**src/rtl/senone_max_tracker.sv**
```systemverilog
// Streaming senone score maximiser: tracks best score, its first in-frame index and beat count per frame.
// Optional beam threshold output enabled by defining SENONE_BEAM_THRESH_EN.
module senone_max_tracker #(
   parameter int SCORE_W = 16,
   parameter int IDX_W   = 13,
   parameter int BEAM    = 1024
) (
   input  logic               clk,
   input  logic               reset,
   input  logic               frame_clear,
   input  logic               score_valid,
   input  logic               score_last,
   input  logic [SCORE_W-1:0] score_in,
   output logic [SCORE_W-1:0] best_score,
   output logic [IDX_W-1:0]   best_index,
   output logic [IDX_W-1:0]   beat_count,
   output logic               busy,
   output logic               max_done,
   output logic               idx_overflow,
   output logic [SCORE_W-1:0] beam_thresh
);

   typedef enum logic [1:0] {
      IDLE,
      ACCUM,
      DONE
   } state_t;

   localparam logic [SCORE_W-1:0] SCORE_MIN = {1'b1, {(SCORE_W-1){1'b0}}};
   localparam logic [IDX_W-1:0]   IDX_MAX   = '1;
   localparam logic [IDX_W-1:0]   IDX_ONE   = {{(IDX_W-1){1'b0}}, 1'b1};

   if (BEAM < 0 || BEAM >= 2 ** (SCORE_W - 1)) begin : g_beam_range
      $error("senone_max_tracker: BEAM out of range");
   end

   state_t             state_q, state_d;
   logic [SCORE_W-1:0] best_score_q, best_score_d;
   logic [IDX_W-1:0]   best_index_q, best_index_d;
   logic [IDX_W-1:0]   beat_count_q, beat_count_d;
   logic               idx_overflow_q, idx_overflow_d;
   logic               max_done_q, max_done_d;

   always_ff @(posedge clk) begin
      if (reset) begin
         state_q        <= IDLE;
         best_score_q   <= SCORE_MIN;
         best_index_q   <= '0;
         beat_count_q   <= '0;
         idx_overflow_q <= 1'b0;
         max_done_q     <= 1'b0;
      end else begin
         state_q        <= state_d;
         best_score_q   <= best_score_d;
         best_index_q   <= best_index_d;
         beat_count_q   <= beat_count_d;
         idx_overflow_q <= idx_overflow_d;
         max_done_q     <= max_done_d;
      end
   end

   // A valid beat always advances the frame; score_last decides whether it closes it.
   always_comb begin
      state_d = state_q;
      if (frame_clear) begin
         state_d = IDLE;
      end else if (score_valid) begin
         state_d = score_last ? DONE : ACCUM;
      end
   end

   always_comb begin
      best_score_d   = best_score_q;
      best_index_d   = best_index_q;
      beat_count_d   = beat_count_q;
      idx_overflow_d = idx_overflow_q;
      max_done_d     = 1'b0;
      if (frame_clear) begin
         best_score_d   = SCORE_MIN;
         best_index_d   = '0;
         beat_count_d   = '0;
         idx_overflow_d = 1'b0;
      end else if (score_valid) begin
         max_done_d = score_last;
         if (state_q != ACCUM) begin
            best_score_d   = score_in;
            best_index_d   = '0;
            beat_count_d   = IDX_ONE;
            idx_overflow_d = 1'b0;
         end else begin
            // Strict compare keeps the earliest index on ties; the counter pins at its max on overflow.
            if ($signed(score_in) > $signed(best_score_q)) begin
               best_score_d = score_in;
               best_index_d = beat_count_q;
            end
            if (beat_count_q == IDX_MAX) begin
               idx_overflow_d = 1'b1;
            end else begin
               beat_count_d = beat_count_q + IDX_ONE;
            end
         end
      end
   end

   always_comb begin
      busy         = (state_q == ACCUM);
      max_done     = max_done_q;
      best_score   = best_score_q;
      best_index   = best_index_q;
      beat_count   = beat_count_q;
      idx_overflow = idx_overflow_q;
   end

`ifdef SENONE_BEAM_THRESH_EN
   localparam logic [SCORE_W:0] BEAM_EXT = (SCORE_W + 1)'(BEAM);

   logic [SCORE_W:0]   beam_diff;
   logic [SCORE_W-1:0] beam_thresh_q, beam_thresh_d;

   // Derived from the next best score so the threshold lands in the same cycle as best_score.
   always_comb begin
      beam_diff     = {best_score_d[SCORE_W-1], best_score_d} - BEAM_EXT;
      beam_thresh_d = beam_diff[SCORE_W-1:0];
      if (beam_diff[SCORE_W] != beam_diff[SCORE_W-1]) begin
         beam_thresh_d = SCORE_MIN;
      end
   end

   always_ff @(posedge clk) begin
      if (reset) begin
         beam_thresh_q <= SCORE_MIN;
      end else begin
         beam_thresh_q <= beam_thresh_d;
      end
   end

   assign beam_thresh = beam_thresh_q;
`else
   assign beam_thresh = SCORE_MIN;
`endif

endmodule

```
**config.mk**
```make
export PLATFORM = asap7
export DESIGN_NAME = senone_max_tracker
export DESIGN_NICKNAME = d
export VERILOG_FILES = /design/src/rtl/senone_max_tracker.sv
export SDC_FILE = /design/constraint.sdc
export NUM_CORES = 1
export LEC_CHECK = 0
export ABC_AREA = 1
export BUFFER_PORTS_ARGS = -buffer_cell BUFx2_ASAP7_75t_R
export CORE_AREA = 1.5 1.5 11.2 11.4
export CORNER = TC
export DETAILED_ROUTE_END_ITERATION = 6
export DIE_AREA = 0 0 12.7 12.9
export PLACE_DENSITY = 0.77
export SLEW_MARGIN = 20
export SYNTH_ARGS = -nofsm -noshare
export SYNTH_HDL_FRONTEND = slang
export SYNTH_SLANG_ARGS = --single-unit
export TNS_END_PERCENT = 100
```
**constraint.sdc**
```tcl
# times in ps, capacitances in fF
create_clock -name clk -period 310 [get_ports clk]
set_input_delay 93 -clock clk [delete_from_list [all_inputs] [get_ports clk]]
set_output_delay 93 -clock clk [all_outputs]
set_load 2 [all_outputs]
```
# --- After elaboration in Yosys (flattened, before gate mapping) ---
# Cells that the tools add are included.
totals:
  reg_bits: 46
  inputBits: 21
  out_inout_bits: 61
  word_cells: 29
classes:
  n_addsub: 1
  order_cmp: 1
  n_eq_ne: 4
  mux: 9
  n_bitwise: 1
  reduce_logical: 7
ops:
  columns: ["op", "n"]
  rows:
  - ["two-way mux 13 bit", 4]
  - ["two-way mux 16 bit", 2]
  - ["> comparator 16 bit", 1]
  - ["adder 13 x 1 -> 13 bit (second input constant)", 1]
  - ["== test 13 bit (second input constant)", 1]
  - ["AND reduction 2 bit", 3]
  - ["nonzero test 2 bit", 2]
  - ["OR reduction 3 bit", 1]
  - ["== test 2 x 1 -> 1 bit (second input constant)", 1]
  - ["two-way mux 1 bit", 2]
  - ["two-way mux 2 bit", 1]
  - ["inequality test 2 x 1 -> 1 bit (second input constant)", 1]
  - ["inequality test 2 bit (second input constant)", 1]
  - ["OR reduction 2 bit", 1]
  - ["inverter 1 bit", 1]

# --- Longest topological paths before layout ---
# Gate-level depths: netlist of the first run.
logic_depth:
  ltp_word: 3
  mapped_depth: 11
  depth_no_buf: 10

# --- Worst setup path after synthesis of the first run ---
# OpenSTA, ideal clock, no wires.
synth_path:
  kind: "input to register"
  start: "input score_in[6]"
  end: "register best_score_q[8], in the netlist best_score[8]"
  setup_ps: 21.1
  arrival_time_ps: 311.9
  required_time_ps: 288.9
  slack_ps: -23.0
  stages: 10
  path_cell_list: "XNOR2x2 NOR2x1 NAND3x1 NOR2x1 OAI21x1 NAND2x1 AOI21x1 BUFx6f OAI21x1 AOI21x1"
synth_between:
  elab_chain_len: 3
synth_lines:
  columns: ["element", "line", "text"]
  rows:
  - ["start, declared", "13", "input logic [SCORE_W-1:0] score_in,"]
  - ["> comparator 16 bit", "92", "if ($signed(score_in) > $signed(best_score_q)) begin"]
  - ["nonzero test 2 bit (no line)", null, null]
  - ["AND reduction 2 bit (no line)", null, null]
  - ["end signal, assigned", "54", "best_score_q <= best_score_d;"]
  - ["end, declared", "38", "logic [SCORE_W-1:0] best_score_q, best_score_d;"]
# Every way passes these cells.
# A chain may end at the register's enable or synchronous reset.

# --- Worst setup path in the final report of the first run ---
layout_path:
  start: "register best_score_q[14], in the netlist best_score[14]"
  end: "register best_index_q[4], in the netlist best_index[4]"
layout_between:
  elab_chain_len: 3
layout_lines:
  columns: ["element", "line", "text"]
  rows:
  - ["> comparator 16 bit", "92", null]
  - ["nonzero test 2 bit (no line)", null, null]
  - ["AND reduction 2 bit (no line)", null, null]
  - ["end signal, assigned", "55", "best_index_q <= best_index_d;"]
  - ["end, declared", "39", "logic [IDX_W-1:0] best_index_q, best_index_d;"]
# Every way passes these cells.

==> impl_results.md, run 1 <==
* Leakage power at 51.3 nW
* Initial core utilization at 48.1%
* Status: complete, no violations
* Total CTS buffers at 5
* Non-filler instance count after layout at 559
* CP startpoint kind: flop
* Final setup fails at 0
* Hold Path Class: reg -> reg
* Worst setup EP type: flop
* Max IR drop VDD at 3580 uV
* Hold buffers post-CTS at 0
* Sequential fraction of the synthesis area at 29.7%
* Clock transition at path regs at 43 ps
* Die footprint at 164 um2
* # IOs at 82
* Worst clock skew at 7.29 ps
* Placer Congestion at 0.521
* Clock buffer depth at 2
* CTS H-Tree Depth at 2
* Worst Path Max Fanout at 12
* Die W at 12.7 um
* N_diodes at 0
* Row cnt at 36
* M4 usage at 2.25%
* RSZ-0062 raised after global routing: yes
* Fin crit share at 98.9%
* Most Used Layer, Global Route: M2
* ANT nets after route at 0
* GR Layer Usage M3 at 12.9%
* Inst Count DP at 534
* Core Region at 94.0 um2
* Root buffer cell: BUFx2
* Placed Area at 54.1 um2
* Via count at 3301
* Final Hold Vio Count at 0
* Die Span Y at 12.9 um
* GR Util M2 at 15.0%
* Sink Count at 46
* Number of DRC markers in iteration 0 at 41
* IO Port Bufs at 65
* Syn Std Cell Area at 45.2 um2
* Share of layout cells above drive strength 1 at 39.6%
* Latest clock arrival within the worst-skew pair at 59 ps
* Syn_area_per_cell at 0.122 um2
* Drt pass-1 iters at 2
* Fin crit period at 307 ps
* Fmax at 3.26 GHz
* Cell area after layout at 57.5 um2
* PwrDens at 7440 mW/mm2
* Yosys warnings at 1
* Fin worst setup slack at 3.35 ps
* GRT Total Usage at 6.65%
* Via density per instance at 5.91
* Yosys reg bits at 46
* Worst-margin pin slew at 109 ps
* Drt drc at 0
* Congestion Overflow GR at 0
* Worst Path Arrival at 349 ps
* Number of global-route vias before repair at 3082
* Final Slew Violations at 0
* Max-Cap Viols at 0
* Hold_ws at 55.6 ps
* First-pass GRT wire length at 1.45 mm
* Crit path kind: reg -> reg
* Detail Placement HPWL at 717 um
* CTS tree: built
* Pin count of the biggest net entering global routing at 25
* Layout area overhead at 27.2%
* Fin nets at 507
* Worst path required time at 353 ps
* Mapped Cells at 372
* Synth unique cells at 34
* Avg WL per Cell at 1.62 um
* Drt total wl at 904 um
* Relative slew margins at 66.0%
* DP Worst Slack at -40.5 ps
==> kinds of logic after synthesis <==
| kind of cell | count (synthesis) | share of synthesized area, % |
|---|---|---|
| simple gates | 118 | 28.2 |
| other cells | 2 | 0.193 |
| fa+ha+maj | 3 | 0.870 |
| xor+xnor | 12 | 4.29 |
| flops | 46 | 29.7 |
| compound gates | 95 | 24.1 |
| buf+inv | 96 | 12.6 |
==> where the power goes <==
group          switching, mW  internal [mW]  leakage (nW)  total [mW]
Clock                 0.0622         0.0817          1.85       0.144
Sequential           0.00402          0.179          10.2       0.183
Combinational         0.0582         0.0429          39.3       0.101
Total                  0.124          0.303          51.3       0.428
==> routing by layer <==
metal / part of all wire [%] / wire length [um]
M7: 0 / 0
M6: 0 / 0
M5: 4.5 / 41
M4: 9.2 / 83
M3: 48 / 436
M2: 38 / 342
==> Yosys cell counts <==
cell type / number / area (um2)
AND2x2: 13 / 1.14
AND3x1: 15 / 1.31
AND4x1: 1 / 0.102
AO21x1: 3 / 0.262
AOI21x1: 47 / 5.48
AOI22x1: 1 / 0.146
BUFx12f: 1 / 0.262
BUFx2: 23 / 1.68
BUFx3: 2 / 0.175
BUFx4: 1 / 0.102
BUFx6f: 4 / 0.583
DFFHQNx1: 46 / 13.4
INVx1: 62 / 2.71
INVx2: 2 / 0.117
INVx4: 1 / 0.0875
MAJx2: 3 / 0.394
NAND2x1: 25 / 2.19
NAND2x2: 10 / 1.46
NAND3x1: 15 / 2.41
NAND3x2: 2 / 0.583
NOR2x1: 28 / 2.45
NOR2x2: 2 / 0.292
NOR3x1: 3 / 0.481
OA211x2: 1 / 0.117
OA21x2: 8 / 0.816
OAI21x1: 35 / 4.08
OR2x2: 1 / 0.0875
OR3x1: 2 / 0.175
OR4x1: 1 / 0.102
TIEHIx1: 1 / 0.0437
TIELOx1: 1 / 0.0437
XNOR2x1: 1 / 0.175
XNOR2x2: 7 / 1.12
XOR2x2: 4 / 0.642
==> state kept, by name, indices dropped and copies added, names as in the netlist <==
name and flops:
beat_count 13, best_index 13, best_score 16, idx_overflow 1, max_done 1, state_q 2
==> timing repair <==
action | CTS | global route
setup buffers | 3 | 13
setup endpoints to repair | 12 | 40
cloned | 0 | 1
pin swaps | 0 | 4
resized for setup | 0 | 9
==> cell type report <==
type	instances	area, um2
fill	477	36.4
multi-input combinational	228	26.4
sequential	46	13.4
timing repair buffer	124	10.4
inverter	65	3.18
tap	72	2.10
clock buffer	7	1.24
tie	16	0.700
clock inverter	1	0.0729
==> critical path: stages, from the launching register on <==
cell and delay [ps]:
DFFHQNx1 68, XNOR2x1 31, NOR2x2 19, NAND3x2 25, NOR2x1 17, OAI21x1 10, NAND2x1 15, AOI21x1 28
BUFx4 50, NAND2x1 15, AOI21x1 12
==> placed cells by master, fill, tap and decap left out, types with 2 or more instances in the layout <==
cell,instances
AOI21x1,47
BUFx6f,6
AND3x1,15
NAND3x1,14
NAND2x1,24
INVx2,4
XOR2x2,4
OR3x1,2
NOR3x1,3
TIELOx1,15
OAI21x1,35
NOR2x1,25
OA21x2,8
BUFx2,70
DFFHQNx1,46
BUFx3,51
XNOR2x2,7
MAJx2,3
AO21x1,3
INVx1,60
NAND3x2,3
NOR2x2,5
AND2x2,13
BUFx24,2
NAND2x2,11
==> stage by stage <==
stage,setup TNS [ps],power (mW),util (%)
floorplan,-521,0.262,-
global placement,-964,0.283,57.6
detailed placement,-1077,0.284,57.6
CTS,0,0.422,59.2
global route,-89.1,0.440,61.2
finish,0,0.428,61.2
==> final timing paths <==
| check | from | endpoint | slack, ps | cells after the start |
|---|---|---|---|---|
| worst max-delay path | best_score[14] | best_index[4] | 3 | 10 |
| worst min-delay path | best_score[0] | best_score[0] | 56 | 1 |
| worst min register to register | best_score[0] | best_score[0] | 56 | 1 |
| worst max register to register | best_score[14] | best_index[4] | 3 | 10 |
Power figures use the tool's default switching activity.
==> run 2, diff against run 1 <==
--- a/config.mk
+++ b/config.mk
@@ -7,11 +7,13 @@
 export LEC_CHECK = 0
 export ABC_AREA = 1
 export BUFFER_PORTS_ARGS = -buffer_cell BUFx2_ASAP7_75t_R
-export CORE_AREA = 1.5 1.5 11.2 11.4
+export CELL_PAD_IN_SITES_DETAIL_PLACEMENT = 1
+export CELL_PAD_IN_SITES_GLOBAL_PLACEMENT = 2
+export CORE_AREA = 1.5 1.5 13.7 13.9
 export CORNER = TC
 export DETAILED_ROUTE_END_ITERATION = 6
-export DIE_AREA = 0 0 12.7 12.9
-export PLACE_DENSITY = 0.77
+export DIE_AREA = 0 0 15.2 15.4
+export PLACE_DENSITY_LB_ADDON = 0.1
 export SLEW_MARGIN = 20
 export SYNTH_ARGS = -nofsm -noshare
 export SYNTH_HDL_FRONTEND = slang
==> run 2 against run 1 <==
Net effect:
- via count shrank 0.51%
- critical path depth is 1 higher
- largest cell class unchanged
- first-iteration DRC count shrank 24%
- combinational power hardly changed
- final area grew 0.23%
- die area up 43%
==> impl_results.md, run 2 (synthesis gave the netlist of run 1 again) <==
* Final Slew Violations at 0
* Worst hold path stage count at 3
* Fin worst setup slack at 12.1 ps
* Max-Cap Viols at 0
* Final core utilization at 39.1%
* Layout area overhead at 27.5%
* Worst hold start: score_in[4]
* First-pass GRT wire length at 1.67 mm
* Latest clock arrival within the worst-skew pair at 60 ps
* Avg WL per Cell at 1.83 um
* Detail Placement HPWL at 830 um
* ANT nets after route at 0
* Worst path required time at 356 ps
* Row cnt at 45
* Setup TNS Final at 0 ps
* Leakage power at 51.4 nW
* PwrDens at 6740 mW/mm2
* Number of DRC markers in iteration 0 at 31
* Placer Congestion at 0.544
* CP startpoint kind: flop
* Initial core utilization at 30.6%
* CTS tree: built
* Crit path kind: reg -> reg
* Final Hold Vio Count at 0
* Relative slew margins at 75.4%
* GRT Total Usage at 5.52%
* IO Port Bufs at 65
* Max IR drop VDD at 1570 uV
* Drt total wl at 1.06 mm
* Worst setup EP type: flop
* Fin crit period at 298 ps
* Clock transition at path regs at 27 ps
* Number of global-route vias before repair at 3371
* Drt pass-1 iters at 2
* Pin count of the biggest net entering global routing at 25
* CTS H-Tree Depth at 2
* Via count at 3284
* Via density per instance at 5.67
* Die Span Y at 15.4 um
* R2R Path End: best_score[11]
* Sink Count at 46
* # fillers at 931
* Fin crit share at 96.1%
* Final setup fails at 0
* Hold Path Sink: best_score[4]
* Worst reg2reg setup slack at 12 ps
* Most common cell after layout, fill and taps aside: BUFx2
* Die footprint at 234 um2
* R2r startpoint: best_score[4]
* DP Worst Slack at -48.0 ps
* N_diodes at 0
* Worst Path Arrival at 344 ps
* # IOs at 82
* Core Region at 148 um2
* Fmax at 3.36 GHz
* Commonest non-fill, non-tap cells in the layout: BUFx2, INVx1, AOI21x1, BUFx3, DFFHQNx1
* Root buffer cell: BUFx4
* Die W at 15.2 um
* Status: complete, no violations
* Sequential Area at 13.4 um2
* Max reg flops at 16
* Total CTS buffers at 5
* Worst Path Max Fanout at 6
* Clock buffer depth at 2
* Hold buffers post-CTS at 0
* Worst reg2reg path depth at 11
* Congestion Overflow GR at 0
* Multi-input logic area at 26.2 um2
* Hold Path Class: in -> reg
* Share of layout cells above drive strength 1 at 39.1%
* Drt drc at 0
* Fin nets at 509
* Worst-margin pin slew at 78.7 ps
* Worst clock skew at 4.02 ps
## run 2: cell count changes in the layout (fill, tap and decap cells not counted), sizes merged
| cell | change |
|---|---|
| CKINVDC | -1 |
| INV | +2 |
| BUF | +1 |
## run 2: per-layer routing
layer | up-vias | wire length, um | GRT usage [%]
M1 | 1371 | - | -
M2 | 1740 | 486 | 13.2
M3 | 119 | 464 | 10.1
M4 | 54 | 56 | 1.67
M5 | 0 | 54 | 2.16
M6 | 0 | 0 | 0
M7 | - | 0 | 0
## run 2: worst max-delay path, cell delays in order, from the launching register on
cell	delay [ps]
DFFHQNx1	63
AND2x2	28
NOR2x1	19
NAND3x1	23
NOR2x1	16
OAI21x1	15
NAND2x1	14
AOI21x1	26
BUFx6f	26
BUFx10	22
OAI21x1	12
AOI21x1	16
## run 2: how the worst max path moves through the flow
stage / start / endpoint / slack [ps]
after floorplan: score_in[13] / best_score[8] / -23
after global placement: score_in[13] / best_score[14] / -45
after detailed placement: score_in[13] / best_score[14] / -48
after CTS: state_q[1] / busy / 3
after global routing: best_score[5] / best_score[14] / -0.5
final: best_score[4] / best_score[11] / 12
## run 2: cell type report
type / instances / area share, %
clock inverters: 2 / 0.253
repair buffers: 126 / 19.1
multi-input cells: 228 / 45.4
well taps: 90 / 4.55
tie cells: 16 / 1.21
inverters: 65 / 5.08
clock buffers: 6 / 1.09
flip-flops and latches: 46 / 23.3
## run 2: timing repair
item / in CTS / in global routing
endpoints found under the setup margin: 0 / 25
endpoints found under the hold margin: 0 / 0
gates resized for setup: 0 / 8
setup buffers: 0 / 9
## run 2: stage by stage
stage | cell area (um2) | std cells | hold slack (ps) | power, mW
3_3_place_gp | 55.5 | 560 | 57.2 | 0.289
2_1_floorplan | 46.0 | 386 | 55.6 | 0.262
3_5_place_dp | 55.5 | 560 | 58.2 | 0.290
6_report | 57.6 | 579 | 56.9 | 0.388
4_1_cts | 56.3 | 568 | 55.3 | 0.386
5_1_grt | 57.6 | 579 | 55.0 | 0.403
## run 2: power breakdown
part	internal, mW	total [mW]	switching (mW)
Combinational	0.0448	0.104	0.0596
Sequential	0.179	0.183	0.00381
Clock	0.0380	0.101	0.0627
==> run 3, diff against run 2 <==
--- a/config.mk
+++ b/config.mk
@@ -9,10 +9,10 @@
 export BUFFER_PORTS_ARGS = -buffer_cell BUFx2_ASAP7_75t_R
 export CELL_PAD_IN_SITES_DETAIL_PLACEMENT = 1
 export CELL_PAD_IN_SITES_GLOBAL_PLACEMENT = 2
-export CORE_AREA = 1.5 1.5 13.7 13.9
+export CORE_AREA = 1.5 1.5 12.7 12.9
 export CORNER = TC
 export DETAILED_ROUTE_END_ITERATION = 6
-export DIE_AREA = 0 0 15.2 15.4
+export DIE_AREA = 0 0 14.2 14.4
 export PLACE_DENSITY_LB_ADDON = 0.1
 export SLEW_MARGIN = 20
 export SYNTH_ARGS = -nofsm -noshare
==> constraint.sdc (replaced) <==
# times in ps, capacitances in fF
create_clock -name clk -period 350 [get_ports clk]
set_input_delay 105 -clock clk [delete_from_list [all_inputs] [get_ports clk]]
set_output_delay 105 -clock clk [all_outputs]
set_load 2 [all_outputs]
==> run 3 against run 2 <==
Net effect:
- global-route usage rose by 0.30 points
- cell count shrank 7.1%
- non-clock buffer count fell by 33
- sequential power down 10%
- via count fell by 2.9%
- routed wire length fell by 8.8%
- combinational power decreased by 25%
- clock skew up 0.21 ps
- clock-buffer cell count grew 1
- sequential share of layout area is 1.5 points higher
- critical path depth decreased by 1
- clock power increased by 11%
- largest power group unchanged
==> impl_results.md, run 3 (synthesis gave the netlist of run 1 again) <==
* Crit path kind: reg -> reg
* # IOs at 82
* Worst clock skew at 4.23 ps
* IO Port Bufs at 65
* Power consumption at 0.353 mW
* Row cnt at 41
* Share of layout cells above drive strength 1 at 34.0%
* Drt drc at 0
* Placer Congestion at 0.489
* Clock transition at path regs at 28 ps
* # fillers at 857
* Hold buffers post-CTS at 0
* Setup TNS Final at 0 ps
* RSZ-0062 raised after global routing: no
* Die W at 14.2 um
* Most common cell after layout, fill and taps aside: BUFx2
* Worst setup EP type: flop
* Max-Cap Viols at 0
* DP Worst Slack at -13.7 ps
* Fin worst setup slack at 24.1 ps
* N_diodes at 0
* Pin count of the biggest net entering global routing at 25
* Commonest non-fill, non-tap cells in the layout: BUFx2, INVx1, AOI21x1
* Worst Path Arrival at 380 ps
* Avg WL per Cell at 1.80 um
* Number of DRC markers in iteration 0 at 62
* Fin crit share at 93.1%
* Status: complete, no violations
* Inst Count DP at 530
* Max reg flops at 16
* CTS H-Tree Depth at 2
* Total CTS buffers at 5
* Non-filler instance count after layout at 538
* Relative slew margins at 66.9%
* Die footprint at 204 um2
* Latest clock arrival within the worst-skew pair at 59 ps
* Layout area overhead at 19.5%
* Congestion Overflow GR at 0
* Die Span Y at 14.4 um
* Core Region at 124 um2
* PwrDens at 6530 mW/mm2
* Hold_ws at 58.0 ps
* Drt total wl at 968 um
* Worst Path Max Fanout at 11
* Placed Area at 53.0 um2
* ANT nets after route at 0
* CTS tree: built
* Final setup fails at 0
* Initial core utilization at 36.6%
* Final core utilization at 43.7%
* First-pass GRT wire length at 1.56 mm
* Setup repair bufs after CTS at 0
* Via count at 3190
* Final Slew Violations at 0
* Worst path required time at 404 ps
* GRT Total Usage at 5.82%
* Sink Count at 46
* Clock buffer depth at 2
* Leakage power at 45.3 nW
* Detail Placement HPWL at 769 um
* Drt pass-1 iters at 2
* Fin nets at 476
* Fmax at 3.07 GHz
* Final Hold Vio Count at 0
* Cell area after layout at 54.1 um2
* Fin crit period at 326 ps
* CP startpoint kind: flop
* Via density per instance at 5.93
* Worst-margin pin slew at 106 ps
* Max IR drop VDD at 2900 uV
* Hold Path Class: reg -> reg
* Post-CTS Resized at 0
* Root buffer cell: BUFx4
* Number of global-route vias before repair at 3153
run 3: changes by cell type in the layout (fill, tap and decap cells not counted), sizes merged:
cell | before | now
INV | 67 | 66
BUF | 132 | 100
run 3: layer usage:
metal	wire [um]	track usage, %	up-vias
M4	60	1.81	49
M2	445	14.6	1710
M6	0	0	0
M5	40	1.78	0
M1	-	-	1304
M7	0	0	-
M3	421	10.4	127
run 3: final cells by class:
class,count,area (um2),share of cell area [%]
clock buffer,7,1.02,1.89
clock inverter,1,0.0729,0.135
inverter,65,2.92,5.39
multi-input combinational,228,26.0,48.1
sequential,46,13.4,24.8
tap,82,2.39,4.42
tie,16,0.700,1.29
timing repair buffer,93,7.54,13.9
run 3: worst max-delay path, cell delays in order, from the launching register on:
cell and delay, ps:
DFFHQNx1 66, NOR2x1 39, NAND3x2 35, NOR2x2 22
NAND3x1 33, NOR2x1 29, NAND3x1 19, OAI21x1 14
BUFx6f 26, OAI21x1 22, OAI21x1 12
run 3: power breakdown:
part           internal (mW)  total [mW]  switching [mW]
sequential             0.159       0.164         0.00460
clock                 0.0583       0.112          0.0534
combinational         0.0299      0.0777          0.0477
total                  0.247       0.353           0.106
run 3: worst paths after layout:
check / start / end / slack (ps) / cells past startpoint
max reg2reg: beat_count[0] / beat_count[11] / 24 / 10
min: beat_count[9] / beat_count[9] / 58 / 1
max: beat_count[0] / beat_count[11] / 24 / 10
min reg2reg: beat_count[9] / beat_count[9] / 58 / 1
